Note: the PDK is modified. The flow below ran on IHP SG13G2 with a modified .lib file, in which the cells' delays, pin capacitances and power were randomly rescaled. The results are therefore not those of the original IHP SG13G2. The other PDK files (.lef, .gds, wire RC) are unchanged.

**config.mk**
```make
export PLATFORM = ihp-sg13g2
export DESIGN_NAME = mod_n_updown_counter
export DESIGN_NICKNAME = d
export VERILOG_FILES = /design/src/rtl/counter_pkg.sv /design/src/rtl/mod_n_updown_counter_step.sv /design/src/rtl/mod_n_updown_counter.sv
export SDC_FILE = /design/constraint.sdc
export NUM_CORES = 1
export LEC_CHECK = 0
export BUFFER_PORTS_ARGS = -buffer_cell sg13g2_buf_2
export CAP_MARGIN = 30
export CORE_AREA = 17 17 80 83
export CTS_CLUSTER_SIZE = 8
export DETAILED_ROUTE_END_ITERATION = 16
export DIE_AREA = 0 0 97 100
export HOLD_SLACK_MARGIN = 0.12
export LIB_FILES = /design/modified/sg13g2_stdcell_typ_1p20V_25C.lib
export MAX_ROUTING_LAYER = Metal4
export SLEW_MARGIN = 10
export SYNTH_ARGS = -nofsm -noshare
export SYNTH_HDL_FRONTEND = slang
export SYNTH_SLANG_ARGS = --single-unit
```
**constraint.sdc**
```tcl
create_clock -name clk -period 0.8 [get_ports clk]
set_input_delay 0.16 -clock clk [delete_from_list [all_inputs] [get_ports clk]]
set_output_delay 0.16 -clock clk [all_outputs]
set_load 0.02 [all_outputs]
```
**src/rtl/counter_pkg.sv**
```systemverilog
// counter_pkg: shared direction encoding and elaboration-time parameter legality check.
package counter_pkg;

    localparam logic DIR_UP   = 1'b1;
    localparam logic DIR_DOWN = 1'b0;

    function automatic bit params_ok(input int width, input longint modulus, input longint reset_val);
        return width >= 1 && width <= 31 && modulus >= 2 && modulus <= (longint'(1) << width)
            && reset_val >= 0 && reset_val < modulus;
    endfunction

endpackage

```
**src/rtl/mod_n_updown_counter_step.sv**
```systemverilog
// mod_n_step: combinational next count and boundary-crossing detect for a modulo-N up/down counter.
module mod_n_step
    import counter_pkg::*;
#(
    parameter int WIDTH   = 4,
    parameter int MODULUS = 16
) (
    input  logic [WIDTH-1:0] q_i,
    input  logic             up_dn_i,
    output logic [WIDTH-1:0] nxt_o,
    output logic             wrap_o
);

    localparam logic [WIDTH-1:0] MAX_Q = WIDTH'(MODULUS - 1);

    logic at_max, at_zero, up;

    always_comb begin
        up      = up_dn_i == DIR_UP;
        at_max  = q_i == MAX_Q;
        at_zero = q_i == '0;
        wrap_o  = up ? at_max : at_zero;
        nxt_o   = up ? (at_max ? '0 : q_i + WIDTH'(1)) : (at_zero ? MAX_Q : q_i - WIDTH'(1));
    end

endmodule

```
**src/rtl/mod_n_updown_counter.sv**
```systemverilog
// mod_n_updown_counter: programmable modulo-N up/down counter with clear, load and wrap/load-error pulses.
module mod_n_updown_counter
    import counter_pkg::*;
#(
    parameter int WIDTH     = 4,
    parameter int MODULUS   = 16,
    parameter int RESET_VAL = 0
) (
    input  logic             clk,
    input  logic             rst,
    input  logic             en,
    input  logic             up_dn,
    input  logic             clr,
    input  logic             load,
    input  logic [WIDTH-1:0] load_val,
    output logic [WIDTH-1:0] q,
    output logic             tc,
    output logic             wrap,
    output logic             load_err
);

    if (!params_ok(WIDTH, MODULUS, RESET_VAL)) begin : g_bad_params
        $fatal(1, "mod_n_updown_counter: illegal WIDTH/MODULUS/RESET_VAL");
    end

    localparam logic [WIDTH-1:0] MAX_Q = WIDTH'(MODULUS - 1);
    localparam logic [WIDTH:0]   MOD_W = (WIDTH + 1)'(MODULUS);
    localparam logic [WIDTH-1:0] RST_Q = WIDTH'(RESET_VAL);

    logic [WIDTH-1:0] cnt_q, cnt_d, step_nxt;
    logic             wrap_q, wrap_d, lerr_q, lerr_d, step_wrap, load_ok;

    mod_n_step #(.WIDTH(WIDTH), .MODULUS(MODULUS)) u_step (
        .q_i    (cnt_q),
        .up_dn_i(up_dn),
        .nxt_o  (step_nxt),
        .wrap_o (step_wrap)
    );

    // Priority: clr > load > en > hold; out-of-range loads saturate to the top value.
    always_comb begin
        load_ok = {1'b0, load_val} < MOD_W;
        cnt_d   = clr ? '0 : load ? (load_ok ? load_val : MAX_Q) : en ? step_nxt : cnt_q;
        wrap_d  = !clr && !load && en && step_wrap;
        lerr_d  = !clr && load && !load_ok;
    end

    always_ff @(posedge clk or posedge rst) begin
        if (rst) begin
            cnt_q  <= RST_Q;
            wrap_q <= 1'b0;
            lerr_q <= 1'b0;
        end else begin
            cnt_q  <= cnt_d;
            wrap_q <= wrap_d;
            lerr_q <= lerr_d;
        end
    end

    assign q        = cnt_q;
    assign tc       = (up_dn == DIR_DOWN) ? cnt_q == '0 : cnt_q == MAX_Q;
    assign wrap     = wrap_q;
    assign load_err = lerr_q;

endmodule

```
**ihp-sg13g2_excerpts/config.mk**
```make
# Excerpt of ihp-sg13g2/config.mk
# A value set with ?= is a default, which the design's own settings replace.
export DONT_USE_CELLS += \
sg13g2_lgcp_1 \
sg13g2_sighold \
sg13g2_slgcp_1 \
sg13g2_dfrbp_2
export CORE_MARGIN ?= 17.5
export PLACE_DENSITY ?= 0.65
export MIN_ROUTING_LAYER    ?= Metal2
export MAX_ROUTING_LAYER    ?= Metal5
```
**ihp-sg13g2_excerpts/tech.lef**
```lef
# Excerpt of ihp-sg13g2/lef/sg13g2_tech.lef
LAYER Metal1
  TYPE ROUTING ;
  DIRECTION HORIZONTAL ;
  PITCH 0.42 ;
  WIDTH 0.16 ;
END Metal1
LAYER Metal2
  TYPE ROUTING ;
  DIRECTION VERTICAL ;
  PITCH 0.48 ;
  WIDTH 0.20 ;
END Metal2
LAYER Metal3
  TYPE ROUTING ;
  DIRECTION HORIZONTAL ;
  PITCH 0.42 ;
  WIDTH 0.20 ;
END Metal3
LAYER Metal4
  TYPE ROUTING ;
  DIRECTION VERTICAL ;
  PITCH 0.48 ;
  WIDTH 0.20 ;
END Metal4
LAYER Metal5
  TYPE ROUTING ;
  DIRECTION HORIZONTAL ;
  PITCH 0.42 ;
  WIDTH 0.20 ;
END Metal5
# Excerpt of ihp-sg13g2/lef/sg13g2_stdcell.lef
SITE CoreSite
  CLASS CORE ;
  SIZE 0.48 BY 3.78 ;
END CoreSite
```
**ihp-sg13g2_excerpts/setRC.tcl**
```tcl
# Excerpt of ihp-sg13g2/setRC.tcl
# kohm/um and pF/um, for estimates until the routed wires are extracted.
set_layer_rc -layer Metal2 -resistance 2.53519E-03 -capacitance 1.69121E-04
set_layer_rc -layer Metal3 -resistance 1.54329E-03 -capacitance 1.82832E-04
set_layer_rc -layer Metal4 -resistance 6.31424E-04 -capacitance 1.66454E-04
set_layer_rc -layer Metal5 -resistance 6.84051E-04 -capacitance 8.57431E-05
set_wire_rc -signal -resistance 2.07259E-03 -capacitance 1.73072E-04
set_wire_rc -clock -resistance 2.48603E-03 -capacitance 1.44812E-04
```
**ihp-sg13g2_excerpts/modified/cells.lib**
```liberty
/* Modified .lib (not the original IHP SG13G2 values) */
/* Excerpt of the modified library that the flow read. Cells: for some kinds of gate, the type with
   the most total area after synthesis (run 1). Some cells of the worst setup path after synthesis
   (run 1) are included. Some of that path's arcs have their delay table, with only the index points
   near the path's slews and loads. The other tables are samples, cut to their first index points.
   Everything else is left out. */
/* /design/modified/sg13g2_stdcell_typ_1p20V_25C.lib (modified) */
library (sg13g2_stdcell_typ_1p20V_25C) {
  delay_model : table_lookup;
  capacitive_load_unit (1,pf);
  leakage_power_unit : "1pW";
  time_unit : "1ns";
  voltage_unit : "1V";
  input_threshold_pct_fall : 50;
  input_threshold_pct_rise : 50;
  nom_voltage : 1.2;
  output_threshold_pct_fall : 50;
  output_threshold_pct_rise : 50;
  slew_lower_threshold_pct_fall : 20;
  slew_lower_threshold_pct_rise : 20;
  slew_upper_threshold_pct_fall : 80;
  slew_upper_threshold_pct_rise : 80;
  power_lut_template (POWER_7x7ds1) {
    variable_1 : input_transition_time;
    variable_2 : total_output_net_capacitance;
  }
  lu_table_template (TIMING_DELAY_7x7ds1) {
    variable_1 : input_net_transition;
    variable_2 : total_output_net_capacitance;
  }
  power_lut_template (passive_POWER_7x1ds1) {
    variable_1 : input_transition_time;
  }
  cell (sg13g2_a21oi_1) {
    area : 9.072;
    cell_leakage_power : 104.174;
    pin (Y) {
      direction : "output";
      function : "!((A1*A2)+B1)";
      max_capacitance : 0.3;
      timing () {
        related_pin : "A1";
        timing_sense : negative_unate;
        timing_type : combinational;
        cell_rise (TIMING_DELAY_7x7ds1) {
          index_1 ("0.0186, 0.0966, 0.174");
          index_2 ("0.001, 0.0234, 0.039");
          values ( \
            "0.0426883, 0.16262, 0.24455", \
            "0.0661095, 0.192157, 0.274473", \
            "0.0789303, 0.216991, 0.300355" \
          );
        }
      }
      internal_power () {
        related_pin : "B1";
        rise_power (POWER_7x7ds1) {
          index_1 ("0.0186, 0.0966");
          index_2 ("0.001, 0.0234, 0.039");
          values ( \
            "0.00372608, 0.00446951, 0.00440093", \
            "0.00362731, 0.00405602, 0.00413582" \
          );
        }
      }
    }
    pin (A1) {
      direction : "input";
      capacitance : 0.00253169;
      rise_capacitance : 0.00250817;
      fall_capacitance : 0.00255521;
    }
    pin (A2) {
      direction : "input";
      capacitance : 0.00256157;
      rise_capacitance : 0.00260049;
      fall_capacitance : 0.00252265;
    }
    pin (B1) {
      direction : "input";
      capacitance : 0.00241776;
      rise_capacitance : 0.00247699;
      fall_capacitance : 0.00235854;
    }
  }
  cell (sg13g2_and4_1) {
    area : 14.5152;
    cell_leakage_power : 118.489;
    pin (X) {
      direction : "output";
      function : "(A*B*C*D)";
      max_capacitance : 0.3;
      timing () {
        related_pin : "D";
        timing_sense : positive_unate;
        timing_type : combinational;
        cell_rise (TIMING_DELAY_7x7ds1) {
          index_1 ("0.0186, 0.0966, 0.174, 0.3294");
          index_2 ("0.001, 0.0234, 0.039");
          values ( \
            "0.129892, 0.206939, 0.249279", \
            "0.155886, 0.233289, 0.275511", \
            "0.174977, 0.253352, 0.295564", \
            "0.204328, 0.285224, 0.328177" \
          );
        }
      }
    }
    pin (A) {
      direction : "input";
      capacitance : 0.00156405;
      rise_capacitance : 0.00155522;
      fall_capacitance : 0.00157287;
    }
    pin (B) {
      direction : "input";
      capacitance : 0.00164722;
      rise_capacitance : 0.00166997;
      fall_capacitance : 0.00162446;
    }
    pin (C) {
      direction : "input";
      capacitance : 0.00164419;
      rise_capacitance : 0.00167308;
      fall_capacitance : 0.00161529;
    }
    pin (D) {
      direction : "input";
      capacitance : 0.00164944;
      rise_capacitance : 0.00168456;
      fall_capacitance : 0.00161431;
    }
  }
  cell (sg13g2_buf_1) {
    area : 7.2576;
    cell_leakage_power : 107.007;
    pin (X) {
      direction : "output";
      function : "A";
      max_capacitance : 0.3;
      timing () {
        related_pin : "A";
        timing_sense : positive_unate;
        timing_type : combinational;
        cell_rise (TIMING_DELAY_7x7ds1) {
          index_1 ("0.0186, 0.0966, 0.174");
          index_2 ("0.001, 0.0234, 0.039");
          values ( \
            "0.0362817, 0.08418, 0.11599", \
            "0.0605712, 0.108936, 0.140799", \
            "0.0757652, 0.124669, 0.15647" \
          );
        }
      }
    }
    pin (A) {
      direction : "input";
      capacitance : 0.00172018;
      rise_capacitance : 0.00174247;
      fall_capacitance : 0.00169788;
    }
  }
  cell (sg13g2_dfrbpq_1) {
    area : 48.9888;
    cell_leakage_power : 290.994;
    pin (Q) {
      direction : "output";
      function : "IQ";
      max_capacitance : 0.3;
      timing () {
        related_pin : "CLK";
        timing_sense : non_unate;
        timing_type : rising_edge;
        cell_rise (TIMING_DELAY_7x7ds1) {
          index_1 ("0.0186, 0.0966, 0.174");
          index_2 ("0.039, 0.0648");
          values ( \
            "0.196005, 0.249189", \
            "0.224319, 0.277238", \
            "0.243217, 0.296127" \
          );
        }
      }
    }
    pin (CLK) {
      direction : "input";
      capacitance : 0.00235423;
      rise_capacitance : 0.00252395;
      fall_capacitance : 0.00215622;
      internal_power () {
        rise_power (passive_POWER_7x1ds1) {
          index_1 ("0.0186, 0.0966");
          values ( \
            "0.0182272, 0.0175898" \
          );
        }
      }
    }
    pin (D) {
      direction : "input";
      capacitance : 0.00120668;
      rise_capacitance : 0.0011981;
      fall_capacitance : 0.00121526;
    }
    pin (RESET_B) {
      direction : "input";
      capacitance : 0.00432366;
      rise_capacitance : 0.0043321;
      fall_capacitance : 0.00431662;
    }
    ff (IQ,IQN) {
      clear : "RESET_B'";
      clocked_on : "CLK";
      next_state : "D";
    }
  }
  cell (sg13g2_inv_1) {
    area : 5.4432;
    cell_leakage_power : 60.4831;
    pin (Y) {
      direction : "output";
      function : "!(A)";
      max_capacitance : 0.3;
      timing () {
        related_pin : "A";
        timing_sense : negative_unate;
        timing_type : combinational;
        cell_rise (TIMING_DELAY_7x7ds1) {
          index_1 ("0.0186, 0.0966, 0.174");
          index_2 ("0.001, 0.0234");
          values ( \
            "0.0150122, 0.0619747", \
            "0.0290784, 0.0929867", \
            "0.0361053, 0.117552" \
          );
        }
      }
    }
    pin (A) {
      direction : "input";
      capacitance : 0.0028101;
      rise_capacitance : 0.00286082;
      fall_capacitance : 0.0027594;
    }
  }
  cell (sg13g2_mux2_2) {
    area : 19.9584;
    cell_leakage_power : 216.504;
    pin (X) {
      direction : "output";
      function : "(!S*A0)+(S*A1)";
      max_capacitance : 0.6;
      timing () {
        related_pin : "A1";
        timing_sense : positive_unate;
        timing_type : combinational;
        cell_rise (TIMING_DELAY_7x7ds1) {
          index_1 ("0.0186, 0.0966");
          index_2 ("0.001, 0.0468");
          values ( \
            "0.0632533, 0.125655", \
            "0.0903923, 0.153815" \
          );
        }
      }
    }
    pin (A0) {
      direction : "input";
      capacitance : 0.00218994;
      rise_capacitance : 0.00222112;
      fall_capacitance : 0.00215875;
    }
    pin (A1) {
      direction : "input";
      capacitance : 0.00227146;
      rise_capacitance : 0.00230276;
      fall_capacitance : 0.00224017;
    }
    pin (S) {
      direction : "input";
      capacitance : 0.00398332;
      rise_capacitance : 0.00401999;
      fall_capacitance : 0.00394664;
    }
  }
  cell (sg13g2_nand2_1) {
    area : 7.2576;
    cell_leakage_power : 50.3723;
    pin (Y) {
      direction : "output";
      function : "!(A*B)";
      max_capacitance : 0.3;
      timing () {
        related_pin : "A";
        timing_sense : negative_unate;
        timing_type : combinational;
        cell_rise (TIMING_DELAY_7x7ds1) {
          index_1 ("0.0186, 0.0966, 0.174");
          index_2 ("0.001, 0.0234");
          values ( \
            "0.0181744, 0.0694882", \
            "0.0349645, 0.10361", \
            "0.0433434, 0.130646" \
          );
        }
      }
    }
    pin (A) {
      direction : "input";
      capacitance : 0.00210673;
      rise_capacitance : 0.00213718;
      fall_capacitance : 0.00207628;
    }
    pin (B) {
      direction : "input";
      capacitance : 0.00217403;
      rise_capacitance : 0.0022601;
      fall_capacitance : 0.00208795;
    }
  }
  cell (sg13g2_nor3_1) {
    area : 9.072;
    cell_leakage_power : 62.7555;
    pin (Y) {
      direction : "output";
      function : "!(A+B+C)";
      max_capacitance : 0.3;
      timing () {
        related_pin : "A";
        timing_sense : negative_unate;
        timing_type : combinational;
        cell_rise (TIMING_DELAY_7x7ds1) {
          index_1 ("0.0186, 0.0966, 0.174");
          index_2 ("0.001, 0.0234, 0.039");
          values ( \
            "0.0629486, 0.225994, 0.337956", \
            "0.0839188, 0.248447, 0.360761", \
            "0.0966542, 0.26624, 0.378729" \
          );
        }
      }
    }
    pin (A) {
      direction : "input";
      capacitance : 0.00273999;
      rise_capacitance : 0.00270282;
      fall_capacitance : 0.00277716;
    }
    pin (B) {
      direction : "input";
      capacitance : 0.00275026;
      rise_capacitance : 0.00274151;
      fall_capacitance : 0.00275901;
    }
    pin (C) {
      direction : "input";
      capacitance : 0.00263787;
      rise_capacitance : 0.00270832;
      fall_capacitance : 0.00256742;
    }
  }
  cell (sg13g2_o21ai_1) {
    area : 9.072;
    cell_leakage_power : 60.7872;
    pin (Y) {
      direction : "output";
      function : "!((A1+A2)*B1)";
      max_capacitance : 0.3;
      timing () {
        related_pin : "A1";
        timing_sense : negative_unate;
        timing_type : combinational;
        cell_rise (TIMING_DELAY_7x7ds1) {
          index_1 ("0.0186, 0.0966, 0.174");
          index_2 ("0.001, 0.0234, 0.039");
          values ( \
            "0.043447, 0.145358, 0.21514", \
            "0.0619764, 0.166421, 0.236387", \
            "0.0740246, 0.184447, 0.254669" \
          );
        }
      }
    }
    pin (A1) {
      direction : "input";
      capacitance : 0.00306811;
      rise_capacitance : 0.0031524;
      fall_capacitance : 0.00298382;
    }
    pin (A2) {
      direction : "input";
      capacitance : 0.00303995;
      rise_capacitance : 0.00321006;
      fall_capacitance : 0.00286983;
    }
    pin (B1) {
      direction : "input";
      capacitance : 0.00292076;
      rise_capacitance : 0.00300265;
      fall_capacitance : 0.00283887;
    }
  }
  cell (sg13g2_tielo) {
    area : 7.2576;
    cell_leakage_power : 45.1214;
    pin (L_LO) {
      direction : "output";
      function : "0";
    }
  }
  cell (sg13g2_xor2_1) {
    area : 14.5152;
    cell_leakage_power : 94.2567;
    pin (X) {
      direction : "output";
      function : "(A^B)";
      max_capacitance : 0.3;
      timing () {
        related_pin : "A";
        timing_sense : non_unate;
        timing_type : combinational;
        cell_rise (TIMING_DELAY_7x7ds1) {
          index_1 ("0.0186, 0.0966");
          index_2 ("0.001, 0.0234");
          values ( \
            "0.0334739, 0.10868", \
            "0.0497836, 0.127547" \
          );
        }
      }
      internal_power () {
        related_pin : "B";
        rise_power (POWER_7x7ds1) {
          index_1 ("0.0186, 0.0966, 0.174");
          index_2 ("0.001, 0.0234, 0.039");
          values ( \
            "0.0104644, 0.00984779, 0.00952902", \
            "0.00943816, 0.00935641, 0.00915045", \
            "0.00920895, 0.00924014, 0.00908899" \
          );
        }
      }
    }
    pin (A) {
      direction : "input";
      capacitance : 0.00471112;
      rise_capacitance : 0.00476719;
      fall_capacitance : 0.00465504;
    }
    pin (B) {
      direction : "input";
      capacitance : 0.0042112;
      rise_capacitance : 0.00427775;
      fall_capacitance : 0.00414465;
    }
  }
}
```
# results with the modified .lib
# Yosys cells after proc, flatten, opt, wreduce, memory -nomap -nowiden
# Index checks and enable logic that the tools add are counted.
[word_totals]
wordCells = 19
out_inout_bits = 7
regBits = 5
[op_classes]
eq_ne = 1
add_sub_neg = 2
reduce_logical = 7
n_mux = 7
[ops]
columns = ["cell", "count"]
rows = [
  ["$mux W4", 6],
  ["$add A4 B1 Y4 const B", 1],
  ["$eq A4 B4 Y1 const B", 1],
  ["$logic_not A4 Y1", 1],
  ["$sub A4 B1 Y4 const B", 1],
  ["$logic_and A1 B1 Y1", 3],
  ["$reduce_bool A3 Y1", 1],
  ["$logic_not A1 Y1", 2],
  ["$mux W1", 1],
]

# Depth between registers and ports, before layout
# Gate-level depths: netlist (run 1).
[depth]
ltp_word = 6
ltp_mapped = 4
ltp_nobuf = 4

# Modules after synthesis
# From an unflattened synthesis (run 1), not the netlist that was laid out.
[unflattened]
hier_cells = 42
area_unflattened_um2 = 660.4
[modules_own_cells]
columns = ["module", "n_inst", "cells_per_inst", "area_per_inst_um2"]
rows = [
  ["mod_n_updown_counter", 1, 30, 508.0],
  ["mod_n_step", 1, 12, 152.4],
]

# Worst setup path before layout (run 1)
# OpenSTA, ideal clock, no wires.
[synth_timing]
path_type = "reg2reg"
start = "reg cnt_q[0] (netlist: q[0])"
end = "reg wrap_q (netlist: wrap)"
t_arrival_ns = 0.612
setup_slack_ns = 0.100
path_stages_with_launch = 4
setup_time_ns = 0.088
cell_sequence = "dfrbpq_1 and4_1 mux2_2 and4_1"
[synth_via]
elab_chain_len = 3
elab_cells_between_ends = 4
[synth_lines]
columns = ["item", "line_no", "text"]
rows = [
  ["start: declaration", "mod_n_updown_counter.sv:30", "logic [WIDTH-1:0] cnt_q, cnt_d, step_nxt;"],
  ["start signal: assignment", "mod_n_updown_counter.sv:54", "cnt_q <= cnt_d;"],
  ["$eq A4 B4 Y1 / $logic_not A4 Y1 (equally long branches)", "n/a", ""],
  ["$mux W1 *", "n/a", ""],
  ["named net tc", "mod_n_updown_counter.sv:17", "output logic tc,"],
  ["$logic_and A1 B1 Y1 *", "mod_n_updown_counter.sv:44", "wrap_d = !clr && !load && en && step_wrap;"],
  ["named net wrap_d", "mod_n_updown_counter.sv:31", "logic wrap_q, wrap_d, lerr_q, lerr_d, step_wrap, load_ok;"],
  ["end signal: assignment", "mod_n_updown_counter.sv:55", "wrap_q <= wrap_d;"],
  ["end: declaration", "mod_n_updown_counter.sv:31", ""],
]
# Mark *: on every way through the listed nets, which the timed path passes. The rest lies on a longest branch.
# A chain may end at the register's enable or synchronous reset.

# Worst setup path after layout (run 1)
[layout_timing]
start = "reg cnt_q[0] (netlist: q[0])"
end = "out tc"
[layout_via]
elab_chain_len = 2
elab_cells_between_ends = 3
[layout_lines]
columns = ["item", "line_no", "text"]
rows = [
  ["$eq A4 B4 Y1 / $logic_not A4 Y1 (equally long branches)", "mod_n_updown_counter.sv:61", "assign tc = (up_dn == DIR_DOWN) ? cnt_q == '0 : cnt_q == MAX_Q;"],
  ["$mux W1 *", "mod_n_updown_counter.sv:61", ""],
  ["end: declaration", "mod_n_updown_counter.sv:17", ""],
]
# Mark *: on every way between the ends. The rest lies on a longest branch, timed or not.

# The excerpt's cells in the synthesized netlist (run 1)
[synth_cells_by_type]
columns = ["lib_cell", "count", "total_area_um2"]
rows = [
  ["dfrbpq_1", 5, 244.9],
  ["xor2_1", 3, 43.5],
  ["a21oi_1", 4, 36.3],
  ["o21ai_1", 4, 36.3],
  ["and4_1", 2, 29.0],
  ["nor3_1", 3, 27.2],
  ["inv_1", 4, 21.8],
  ["mux2_2", 1, 20.0],
  ["nand2_1", 2, 14.5],
  ["buf_1", 1, 7.3],
  ["tielo", 1, 7.3],
  ["other types (4)", 5, 68.9],
  ["total", 35, 557.0],
]

# Slew, load and delay along the worst setup path after synthesis (run 1)
# OpenSTA, ideal clock, no wires.
[synth_launch]
path_type = "reg2reg"
launch_clk_at_ns = 0.0000
[synth_path_arcs]
columns = ["lib_cell", "pins", "edges", "input_slew_ns", "output_load_pF", "cell_delay_ns"]
rows = [
  ["dfrbpq_1", "CLK to Q", "rise to rise", 0.0000, 0.0402, 0.1918],
  ["and4_1", "D to X", "rise to rise", 0.1263, 0.0055, 0.1789],
  ["mux2_2", "A1 to X", "rise to rise", 0.0460, 0.0217, 0.1011],
  ["and4_1", "D to X", "rise to rise", 0.0482, 0.0012, 0.1404],
]
[synth_capture]
t_arrival_ns = 0.6123
t_required_ns = 0.7120
setup_slack_ns = 0.0997

# results with the modified .lib
==> impl_metrics.csv, run 1 <==
group,metric,value,unit
run_status,run_status,"finished clean",
placed_design,hpwlAfterDp,1042,microns
worst_setup_path,required,0.64,ns
placed_design,dp_slack,0.1100,ns
worst_setup_path,critical_path.cell_chain,"and4_1, mux2_2, buf_2",
drt,wl_metal3,695,microns
synth,synthTopCellsByArea,"dfrbpq_1 44%, xor2_1 7.8%, a21oi_1 6.5%",
synth,synth_top_area_frac,0.4397,
synth,synth_area_per_cell,15.91,sq um
drt,vias_per_cell,5.340,
drt,vias,283,
synth,muxShareOfSynthArea,0.03583,
power_and_ir_drop,peakVddDrop,8.617,mV
drt,dr.pass1.iters,4,
synth,synth-seq-area-share,0.4397,
timing,tightestPinTransition,0.1043,ns
global_routing,grt_overflow_total,0,
timing,finalWorstSetupSlack,0.06644,ns
final_layout,post_route_cells_drive_above_1_share,0.3962,
worst_setup_path,crit_slowest_cell,"dfrbpq_2",
clock_network,cts-root-buf,"buf_2",
synth,syn_nets,45,
timing,fmax,1363,MHz
worst_setup_path,arrival,0.57,ns
timing,tns,0,ns
timing,hold_viol_final,0,
floorplan,die_y,100,microns
global_routing,grt_antenna_before_repair,0,
global_routing,track_usage,0.03100,
synth,ys_seq_elements,5,
floorplan,fp-row-count,16,
clock_network,post_cts.repair.setup_buffers,0,
timing,max_slew_margin,0.9584,
drt,wl_metal4,34,microns
job,max_cap_violations,0,
drt,drt-total-wl,1278,microns
floorplan,start_util,0.1476,
drt,final_antenna_net_count,0,
clock_network,h-tree-depth,1,
min_path,min_path_type,"in -> reg",
clock_network,clkLatencyLatePin,0.10,ns
worst_setup_path,reg2reg_depth,3,
min_path,whs_endpoint,"q[0]",
worst_setup_path,r2r_slack,0.17,ns
worst_setup_path,setup.worst_path.class,"reg -> out",
synth,yosys_warnings,1,
placed_design,portBuffers,15,
synth,synth_cells,35,
worst_setup_path,path_max_fanout,7,
floorplan,coreArea,3774,sq um
min_path,worstHoldStart,"clr",
timing,hold_ws,0.1603,ns
synth,synth_xor_area_frac,0.1042,
synth,synth_largest_area_cell,"dfrbpq_1",
synth,synth_comb_area_leader,"simple AND/OR/NAND/NOR gates",
drt,drtIter0Drc,12,
power_and_ir_drop,power.total,0.8413,mW
worst_setup_path,crit_family,"flip-flops",
floorplan,ios,17,
worst_setup_path,start_kind,"flip-flop",
floorplan,num_tap_cells,0,
drt,wl_per_cell,24.11,microns
drt,wl_metal2,548,microns
timing,rsz0062_at_grt,"no",
min_path,min_path_cells,2,
power_and_ir_drop,p_leak,149.1,nW
global_routing,grt_pass1_wl,2080,microns
final_layout,synthToLayoutAreaGrowth,29.32,%
clock_network,cts.clk_slew.worst_paths,0.03,ns
worst_setup_path,crit_path_end_kind,"output port",
timing,layout_min_cycle_time,0.7336,ns
clock_network,clk_path_buf_depth,2,
final_layout,utilization,0.1909,
worst_setup_path,critPathBufInv,1,
timing,skew,0.002782,ns
timing,setup_viol,0,
placed_design,gp_congestion,0.6460,
clock_network,clock_sinks,5,
synth,synth_cell_type_count,15,
drt,drc,0,
clock_network,cts_buffers,3,
global_routing,grt_max_degree,8,
power_and_ir_drop,power.density,1168,nW/um^2
timing,min_period_over_period,0.9170,
synth,synth-simple-area-share,0.2248,
clock_network,cts_tree,"built",
synth,synth_area,557.0,sq um
timing,maxSlewViolCount,0,
timing,drv_fanout,0,
worst_setup_path,r2r-start,"q[0]",
clock_network,postCtsHoldBufs,0,
global_routing,grt_pass1_vias,345,
floorplan,fp.dieArea,9700,sq um
final_layout,diodes,0,
worst_setup_path,crit_path_max_incr_delay,0.16,ns
floorplan,die_w,97,microns
final_layout,fillers,283,
synth,synth_compound_area_frac,0.1303,
final_layout,final_nets,64,
worst_setup_path,r2r_end,"wrap",
## layout make-up
| type | count | area, sq um | share of cell area |
|---|---|---|---|
| Sequential cell | 5 | 246.8 | 0.3426 |
| Inverter | 4 | 21.77 | 0.03023 |
| Timing Repair Buffer | 15 | 136.1 | 0.1889 |
| Tie cell | 1 | 7.258 | 0.01008 |
| Multi-Input combinational cell | 24 | 275.8 | 0.3829 |
| Clock inverter | 1 | 5.443 | 0.007557 |
| Clock buffer | 3 | 27.22 | 0.03778 |
## repair_timing
action                                 CTS  global route
gates resized for setup                  0             1
setup endpoints to repair                0             1
endpoints found under the hold margin    0             0
## stage by stage
stage | cell area (sq um) | std cells
after floorplan | 557.0 | 35
after global routing | 720.3 | 53
after CTS | 718.5 | 53
after detailed placement | 685.8 | 49
final | 720.3 | 53
after global placement | 685.8 | 49
## registers in the layout, summed over array words and instances (netlist names)
register	count
wrap	1
q	4
## cell usage after synthesis
library cell  number
dfrbpq_1           5
a21oi_1            4
inv_1              4
o21ai_1            4
nor3_1             3
xor2_1             3
and3_1             2
and4_1             2
nand2_1            2
buf_1              1
mux2_2             1
nor2_1             1
nor4_2             1
tielo              1
xnor2_1            1
## kinds of logic after synthesis
group | count (synthesis)
simple gates | 11
flops | 5
compound gates | 8
buf+inv | 5
xor+xnor | 4
mux | 1
other cells | 1
## power by group
group,switching [mW],internal (mW)
clock network,0.0527,0.0812
registers,0.0120,0.593
logic,0.0489,0.0535
## per-layer routing
| metal | global-route usage | up-vias | share of wire |
|---|---|---|---|
| Metal5 | - | - | 0 |
| Metal4 | 0 | 0 | 0.027 |
| Metal3 | 0.03722 | 3 | 0.54 |
| Metal2 | 0.05328 | 122 | 0.43 |
| Metal1 | - | 158 | - |
## how the worst max path moves through the flow
stage          start   end  slack, ns  depth (start not counted)
2_1_floorplan   q[0]  wrap        0.1                          3
3_3_place_gp   up_dn    tc       0.12                          4
3_5_place_dp   up_dn    tc       0.11                          4
4_1_cts         q[0]    tc       0.02                          3
5_1_grt         q[0]    tc       0.02                          3
6_report        q[0]    tc       0.07                          3
## cell usage in the layout (no fill, tap or decap), drive strengths merged
| master | n |
|---|---|
| a21oi | 4 |
| mux2 | 1 |
| nor4 | 1 |
| nor2 | 1 |
| nor3 | 3 |
| and4 | 2 |
| o21ai | 4 |
| buf | 18 |
| and3 | 2 |
| tielo | 1 |
| xnor2 | 1 |
| nand2 | 2 |
| xor2 | 3 |
| inv | 5 |
| dfrbpq | 5 |
No activity file was read; power rests on OpenSTA's default activity.
==> inputs of run 2 (changes only) <==
--- a/config.mk
+++ b/config.mk
@@ -19,2 +19,3 @@
 export SYNTH_HDL_FRONTEND = slang
+export SYNTH_HIERARCHICAL = 1
 export SYNTH_SLANG_ARGS = --single-unit
==> constraint.sdc (replaced) <==
create_clock -name clk -period 0.8 [get_ports clk]
set_input_delay 0.2 -clock clk [delete_from_list [all_inputs] [get_ports clk]]
set_output_delay 0.2 -clock clk [all_outputs]
set_load 0.02 [all_outputs]
# results with the modified .lib
==> run 2 against run 1 <==
Via count rose by 14%. Critical path depth rose by 1. Clock power barely moved. First-iteration DRC count rose by 50%. Count of clock-buffer cells in the layout did not move. Area after synthesis rose by 19%. Setup slack got worse by 0.015 ns. Synthesized cell count rose by 20%. Routed wire length rose by 0.31%. Non-clock buffer count rose by 3. Combinational power rose by 40%. Design area rose by 18%. Critical path type is now in -> out. Highest routed layer is now Metal3.
==> impl_metrics.csv, run 2 <==
group,metric,value,unit
power_and_ir_drop,p_leak,143.5,nW
run_status,run_status,"finished clean",
final_layout,final_nets,73,
drt,drt-total-wl,1282,microns
timing,drv_fanout,0,
floorplan,fp.dieArea,9700,sq um
drt,drtIter0Drc,18,
timing,fmax,1336,MHz
worst_setup_path,critical_path.cell_chain,"buf_2, and4_1, mux2_1, buf_2",
drt,wl_per_cell,20.68,microns
timing,finalWorstSetupSlack,0.05123,ns
worst_setup_path,r2r-start,"q[2]",
synth,synthTopCellsByCount,"6 x mux2_1, 5 x dfrbpq_1, 5 x nor2_1",
placed_design,hpwlAfterDp,1081,microns
synth,synth_most_common_cell,"mux2_1",
drt,vias_per_cell,5.226,
synth,synth_cell_type_count,17,
min_path,worstHoldStart,"clr",
worst_setup_path,r2r_end,"q[3]",
floorplan,coreArea,3774,sq um
synth,synth_area,660.4,sq um
global_routing,grt_overflow_total,0,
final_layout,mostFrequentLayoutCell,"buf_2",
placed_design,dp_slack,0.03816,ns
global_routing,grt_pass1_wl,2116,microns
drt,top_layer,"Metal3",
final_layout,largest_register_ffs,4,
min_path,min_path_cells,2,
worst_setup_path,cp_common_cell,"buf_2",
worst_setup_path,crit_family,"simple AND/OR/NAND/NOR gates",
min_path,whs_endpoint,"q[0]",
timing,setup_viol,0,
timing,layout_min_cycle_time,0.7488,ns
clock_network,cts-root-buf,"buf_2",
floorplan,num_tap_cells,0,
clock_network,clkLatencyLatePin,0.09,ns
placed_design,gp_congestion,0.6061,
timing,min_period_over_period,0.9360,
worst_setup_path,start_kind,"input port",
clock_network,h-tree-depth,1,
worst_setup_path,crit_path_max_incr_delay,0.15,ns
final_layout,layout_common_cells,"18 x buf_2, 6 x mux2_1, 5 x nor2_1",
synth,synth_top_area_frac,0.3709,
final_layout,fillers,276,
timing,max_slew_margin,0.9620,
clock_network,cts_tree,"built",
synth,synth_cells,42,
clock_network,clock_sinks,5,
final_layout,synthToLayoutAreaGrowth,28.57,%
timing,maxSlewViolCount,0,
drt,final_antenna_net_count,0,
synth,yosys_warnings,4,
clock_network,cts_buffers,3,
job,max_cap_violations,0,
drt,drc,0,
timing,tns,0,ns
power_and_ir_drop,power.density,1047,nW/um^2
synth,synth_area_per_cell,15.72,sq um
floorplan,ios,17,
timing,tightestPinTransition,0.09529,ns
worst_setup_path,r2r_slack,0.14,ns
floorplan,die_y,100,microns
synth,synth-seq-area-share,0.3709,
global_routing,track_usage,0.02928,
clock_network,post_cts.repair.setup_buffers,0,
placed_design,portBuffers,15,
drt,wl_metal2,610,microns
worst_setup_path,path_max_fanout,7,
min_path,min_path_type,"in -> reg",
final_layout,post_route_cells_drive_above_1_share,0.3548,
floorplan,start_util,0.1750,
worst_setup_path,arrival,0.55,ns
global_routing,grt_antenna_before_repair,0,
synth,ys_seq_elements,5,
worst_setup_path,required,0.60,ns
final_layout,fin_area,849.1,sq um
worst_setup_path,crit_slowest_cell,"and4_1",
clock_network,cts.clk_slew.worst_paths,0.02,ns
synth,syn_nets,52,
worst_setup_path,critPathBufInv,2,
final_layout,fin_cells,62,
drt,wl_metal3,672,microns
synth,synth_largest_area_cell,"dfrbpq_1",
floorplan,die_w,97,microns
drt,dr.pass1.iters,3,
clock_network,clk_path_buf_depth,2,
global_routing,grt_max_degree,9,
placed_design,dpl_cell_area,802.0,sq um
timing,hold_viol_final,0,
timing,skew,0.0008427,ns
final_layout,diodes,0,
worst_setup_path,crit_path_end_kind,"output port",
synth,synthTopCellsByArea,"dfrbpq_1 37%, mux2_1 16%, xnor2_1 8.8%",
timing,rsz0062_at_grt,"no",
placed_design,dp.cells,58,
global_routing,grt_pass1_vias,368,
power_and_ir_drop,peakVddDrop,8.434,mV
power_and_ir_drop,power.total,0.8888,mW
synth,synth-main-ff-cell,"dfrbpq_1",
worst_setup_path,setup.worst_path.class,"in -> out",
drt,wl_metal4,0,microns
worst_setup_path,reg2reg_depth,6,
drt,vias,324,
floorplan,fp-row-count,16,
[run 2: final cells by class]
class / instances / area (sq um) / share of cell area
clock inverter: 1 / 5.443 / 0.006410
clock buffer: 3 / 27.22 / 0.03205
inverter: 2 / 10.89 / 0.01282
timing repair buffer: 18 / 157.9 / 0.1859
multi-input combinational: 32 / 391.9 / 0.4615
sequential: 5 / 248.6 / 0.2927
tie: 1 / 7.258 / 0.008547
[run 2: repair_timing]
action,in CTS,in global routing
resized for setup,0,3
hold buffers,0,0
endpoints found under the setup margin,0,1
[run 2: cell families (layout without fill, tap and decap cells)]
group,Yosys count,in the layout,synth area share
AND/OR/NAND/NOR,17,17,0.2555
multiplexers,6,6,0.1648
AO/OA/AOI/OAI,5,5,0.06868
flip-flops,5,5,0.3709
XOR/XNOR,4,4,0.08791
buffers and inverters,4,24,0.04121
other,1,1,0.01099
[run 2: worst max path at each step]
| stage | to | slack, ns | cells after the start | start |
|---|---|---|---|---|
| after CTS | tc | 0.04 | 3 | q[2] |
| final | tc | 0.05 | 4 | up_dn |
| after detailed placement | q[3] | 0.04 | 7 | up_dn |
| after floorplan | q[3] | 0.12 | 6 | q[1] |
| after global routing | tc | 0.01 | 3 | q[3] |
| after global placement | q[3] | 0.05 | 7 | up_dn |
[run 2: worst reg2reg max path, stage delays in order (launching register included)]
cell and delay [ns]:
dfrbpq_2 0.16, and4_1 0.16, nor2_1 0.04, xnor2_1 0.05, mux2_1 0.09, o21ai_1 0.05, nor2_1 0.03
[run 2: power breakdown]
group / total, mW / internal (mW) / switching [mW]
Clock: 0.133 / 0.0811 / 0.0512
Combinational: 0.143 / 0.0836 / 0.0599
Sequential: 0.613 / 0.597 / 0.0162
Total: 0.889 / 0.761 / 0.127
[run 2: per-layer routing]
layer	global-route usage	vias to the layer above
Metal5	-	-
Metal4	0	0
Metal3	0.03570	0
Metal2	0.04955	139
Metal1	-	185
[run 2: per-stage QoR]
step                      hold WS [ns]  utilization
after floorplan                 0.2419            -
after global placement          0.3064       0.2125
after detailed placement        0.3099       0.2125
after CTS                       0.2094       0.2212
after global routing            0.2095       0.2250
final                           0.2117       0.2250
==> inputs of run 3 (changes only) <==
Settings changed: CELL_PAD_IN_SITES_DETAIL_PLACEMENT set to 1, CELL_PAD_IN_SITES_GLOBAL_PLACEMENT set to 1, PLACE_DENSITY_LB_ADDON set to 0.1.
# results with the modified .lib
==> run 3 against run 2 <==
Critical path type is now reg -> out. Via count grew 6.5%. Count of clock-buffer cells in the layout stayed put. Critical path depth decreased by 1. Setup slack got worse by 0.011 ns. Register-to-register slack worse by 0.02 ns.
==> impl_metrics.csv, run 3 (synthesis gave the netlist of run 2 again) <==
group,metric,value,unit
floorplan,fp.dieArea,9700,sq um
drt,wl_per_cell,24.74,microns
drt,wl_metal4,0,microns
timing,skew,0.001092,ns
clock_network,cts.clk_slew.worst_paths,0.03,ns
worst_setup_path,path_max_fanout,7,
worst_setup_path,r2r-start,"q[1]",
timing,min_period_over_period,0.9503,
timing,fmax,1315,MHz
floorplan,num_tap_cells,0,
floorplan,die_w,97,microns
timing,maxSlewViolCount,0,
drt,wl_metal3,671,microns
worst_setup_path,arrival,0.56,ns
power_and_ir_drop,p_clk_frac,0.156,
global_routing,grt_antenna_before_repair,0,
placed_design,hpwlAfterDp,1197,microns
timing,tightestPinTransition,0.1011,ns
power_and_ir_drop,power.density,1058,nW/um^2
floorplan,ios,17,
placed_design,gp_congestion,0.5589,
worst_setup_path,reg2reg_depth,6,
clock_network,h-tree-depth,1,
power_and_ir_drop,swShare,0.1535,
global_routing,grt_pass1_wl,2282,microns
clock_network,postCtsHoldBufs,0,
run_status,run_status,"finished clean",
worst_setup_path,cp-endpoint,"tc",
drt,vias_per_cell,5.565,
final_layout,synthToLayoutAreaGrowth,28.30,%
final_layout,largest_register_ffs,4,
drt,dr.pass1.iters,3,
clock_network,cts-root-buf,"buf_2",
clock_network,clkLatencyLatePin,0.10,ns
worst_setup_path,start_kind,"flip-flop",
final_layout,diodes,0,
clock_network,cts_tree,"built",
worst_setup_path,startpoint,"q[1]",
clock_network,post_cts.repair.setup_buffers,0,
worst_setup_path,crit_path_max_incr_delay,0.18,ns
worst_setup_path,r2r_slack,0.12,ns
drt,final_antenna_net_count,0,
timing,max_slew_margin,0.9597,
global_routing,track_usage,0.03225,
power_and_ir_drop,peakVddDrop,3.219,mV
drt,wl_metal2,862,microns
global_routing,grt_pass1_vias,372,
timing,drv_fanout,0,
job,max_cap_violations,0,
worst_setup_path,path_depth,3,
drt,drt-total-wl,1534,microns
floorplan,fp-row-count,16,
timing,rsz0062_at_grt,"no",
worst_setup_path,r2r_end,"q[3]",
worst_setup_path,crit_path_end_kind,"output port",
final_layout,fillers,302,
worst_setup_path,critical_path.cell_chain,"and4_1, mux2_1, buf_2",
final_layout,fin_cells,62,
final_layout,post_route_cells_drive_above_1_share,0.3387,
final_layout,final_nets,73,
min_path,min_path_type,"in -> reg",
power_and_ir_drop,comb_power_share,0.162,
worst_setup_path,setup.worst_path.class,"reg -> out",
power_and_ir_drop,p_switching,0.1376,mW
floorplan,die_y,100,microns
floorplan,start_util,0.1750,
drt,drc,0,
timing,hold_viol_final,0,
clock_network,clk_path_buf_depth,2,
clock_network,cts_buffers,3,
timing,setup_viol,0,
timing,layout_min_cycle_time,0.7602,ns
worst_setup_path,crit_slowest_cell,"dfrbpq_1",
placed_design,dp.cells,58,
power_and_ir_drop,seq_power_share,0.683,
power_and_ir_drop,p_leak,138.2,nW
final_layout,mostFrequentLayoutCell,"buf_2",
drt,drtIter0Drc,16,
timing,tns,0,ns
final_layout,layout_common_cells,"18 x buf_2, 6 x mux2_1, 5 x nor2_1",
clock_network,clock_sinks,5,
global_routing,grt_overflow_total,0,
floorplan,coreArea,3774,sq um
worst_setup_path,required,0.60,ns
worst_setup_path,critPathBufInv,1,
drt,vias,345,
timing,hold_ws,0.2065,ns
worst_setup_path,crit_family,"flip-flops",
power_and_ir_drop,p_int,0.7588,mW
global_routing,grt_max_degree,9,
placed_design,portBuffers,15,
run 3: cell count changes in the layout (fill, tap and decap cells not counted):
cell and change:
dfrbpq_2 -1, dfrbpq_1 +1
run 3: cell type report:
class / instances / area, sq um / share of cell area
clock buffer: 3 / 27.22 / 0.03212
clock inverter: 1 / 5.443 / 0.006424
inverter: 2 / 10.89 / 0.01285
multi-input combinational: 32 / 391.9 / 0.4625
sequential: 5 / 246.8 / 0.2912
tie: 1 / 7.258 / 0.008565
timing repair buffer: 18 / 157.9 / 0.1863
run 3: how the worst min path moves through the flow:
| stage | from | to | slack (ns) | cells after the start |
|---|---|---|---|---|
| floorplan | clr | q[0] | 0.24 | 1 |
| global placement | clr | q[3] | 0.31 | 2 |
| detailed placement | clr | q[3] | 0.31 | 2 |
| CTS | clr | q[3] | 0.21 | 2 |
| global route | clr | q[3] | 0.21 | 2 |
| finish | clr | q[3] | 0.21 | 2 |
run 3: metal layers:
| layer | vias up | share of wire | track usage |
|---|---|---|---|
| Metal5 | - | 0 | - |
| Metal4 | 0 | 0 | 0 |
| Metal2 | 160 | 0.56 | 0.06340 |
| Metal3 | 0 | 0.44 | 0.03304 |
| Metal1 | 185 | - | - |
run 3: repair_timing:
| action | in CTS | in global routing |
|---|---|---|
| endpoints found under the hold margin | 0 | 0 |
| endpoints found under the setup margin | 0 | 1 |
| gates resized for setup | 0 | 2 |
run 3: per-stage QoR:
| step | area, sq um | total power [mW] | utilization | worst slack (ns) |
|---|---|---|---|---|
| after CTS | 834.6 | 0.8970 | 0.2212 | 0.02041 |
| final | 847.3 | 0.8965 | 0.2245 | 0.03976 |
| after detailed placement | 802.0 | 0.7581 | 0.2125 | 0.03495 |
| after floorplan | 660.4 | 0.7035 | - | 0.1158 |
| after global placement | 802.0 | 0.7600 | 0.2125 | 0.03422 |
| after global routing | 847.3 | 0.9300 | 0.2245 | 0.005853 |
run 3: power groups by stage:
stage | registers, mW | clock network, mW | logic (mW)
global route | 0.614 | 0.156 | 0.160
finish | 0.612 | 0.140 | 0.145
detailed placement | 0.613 | 0 | 0.145
CTS | 0.609 | 0.142 | 0.147
floorplan | 0.620 | 0 | 0.0839
global placement | 0.614 | 0 | 0.146
run 3: worst reg2reg max path, stage delays in order, from the launching register on:
cell	delay (ns)
dfrbpq_1	0.18
and4_1	0.17
nor2_1	0.04
xnor2_1	0.05
mux2_1	0.08
o21ai_1	0.05
nor2_1	0.03
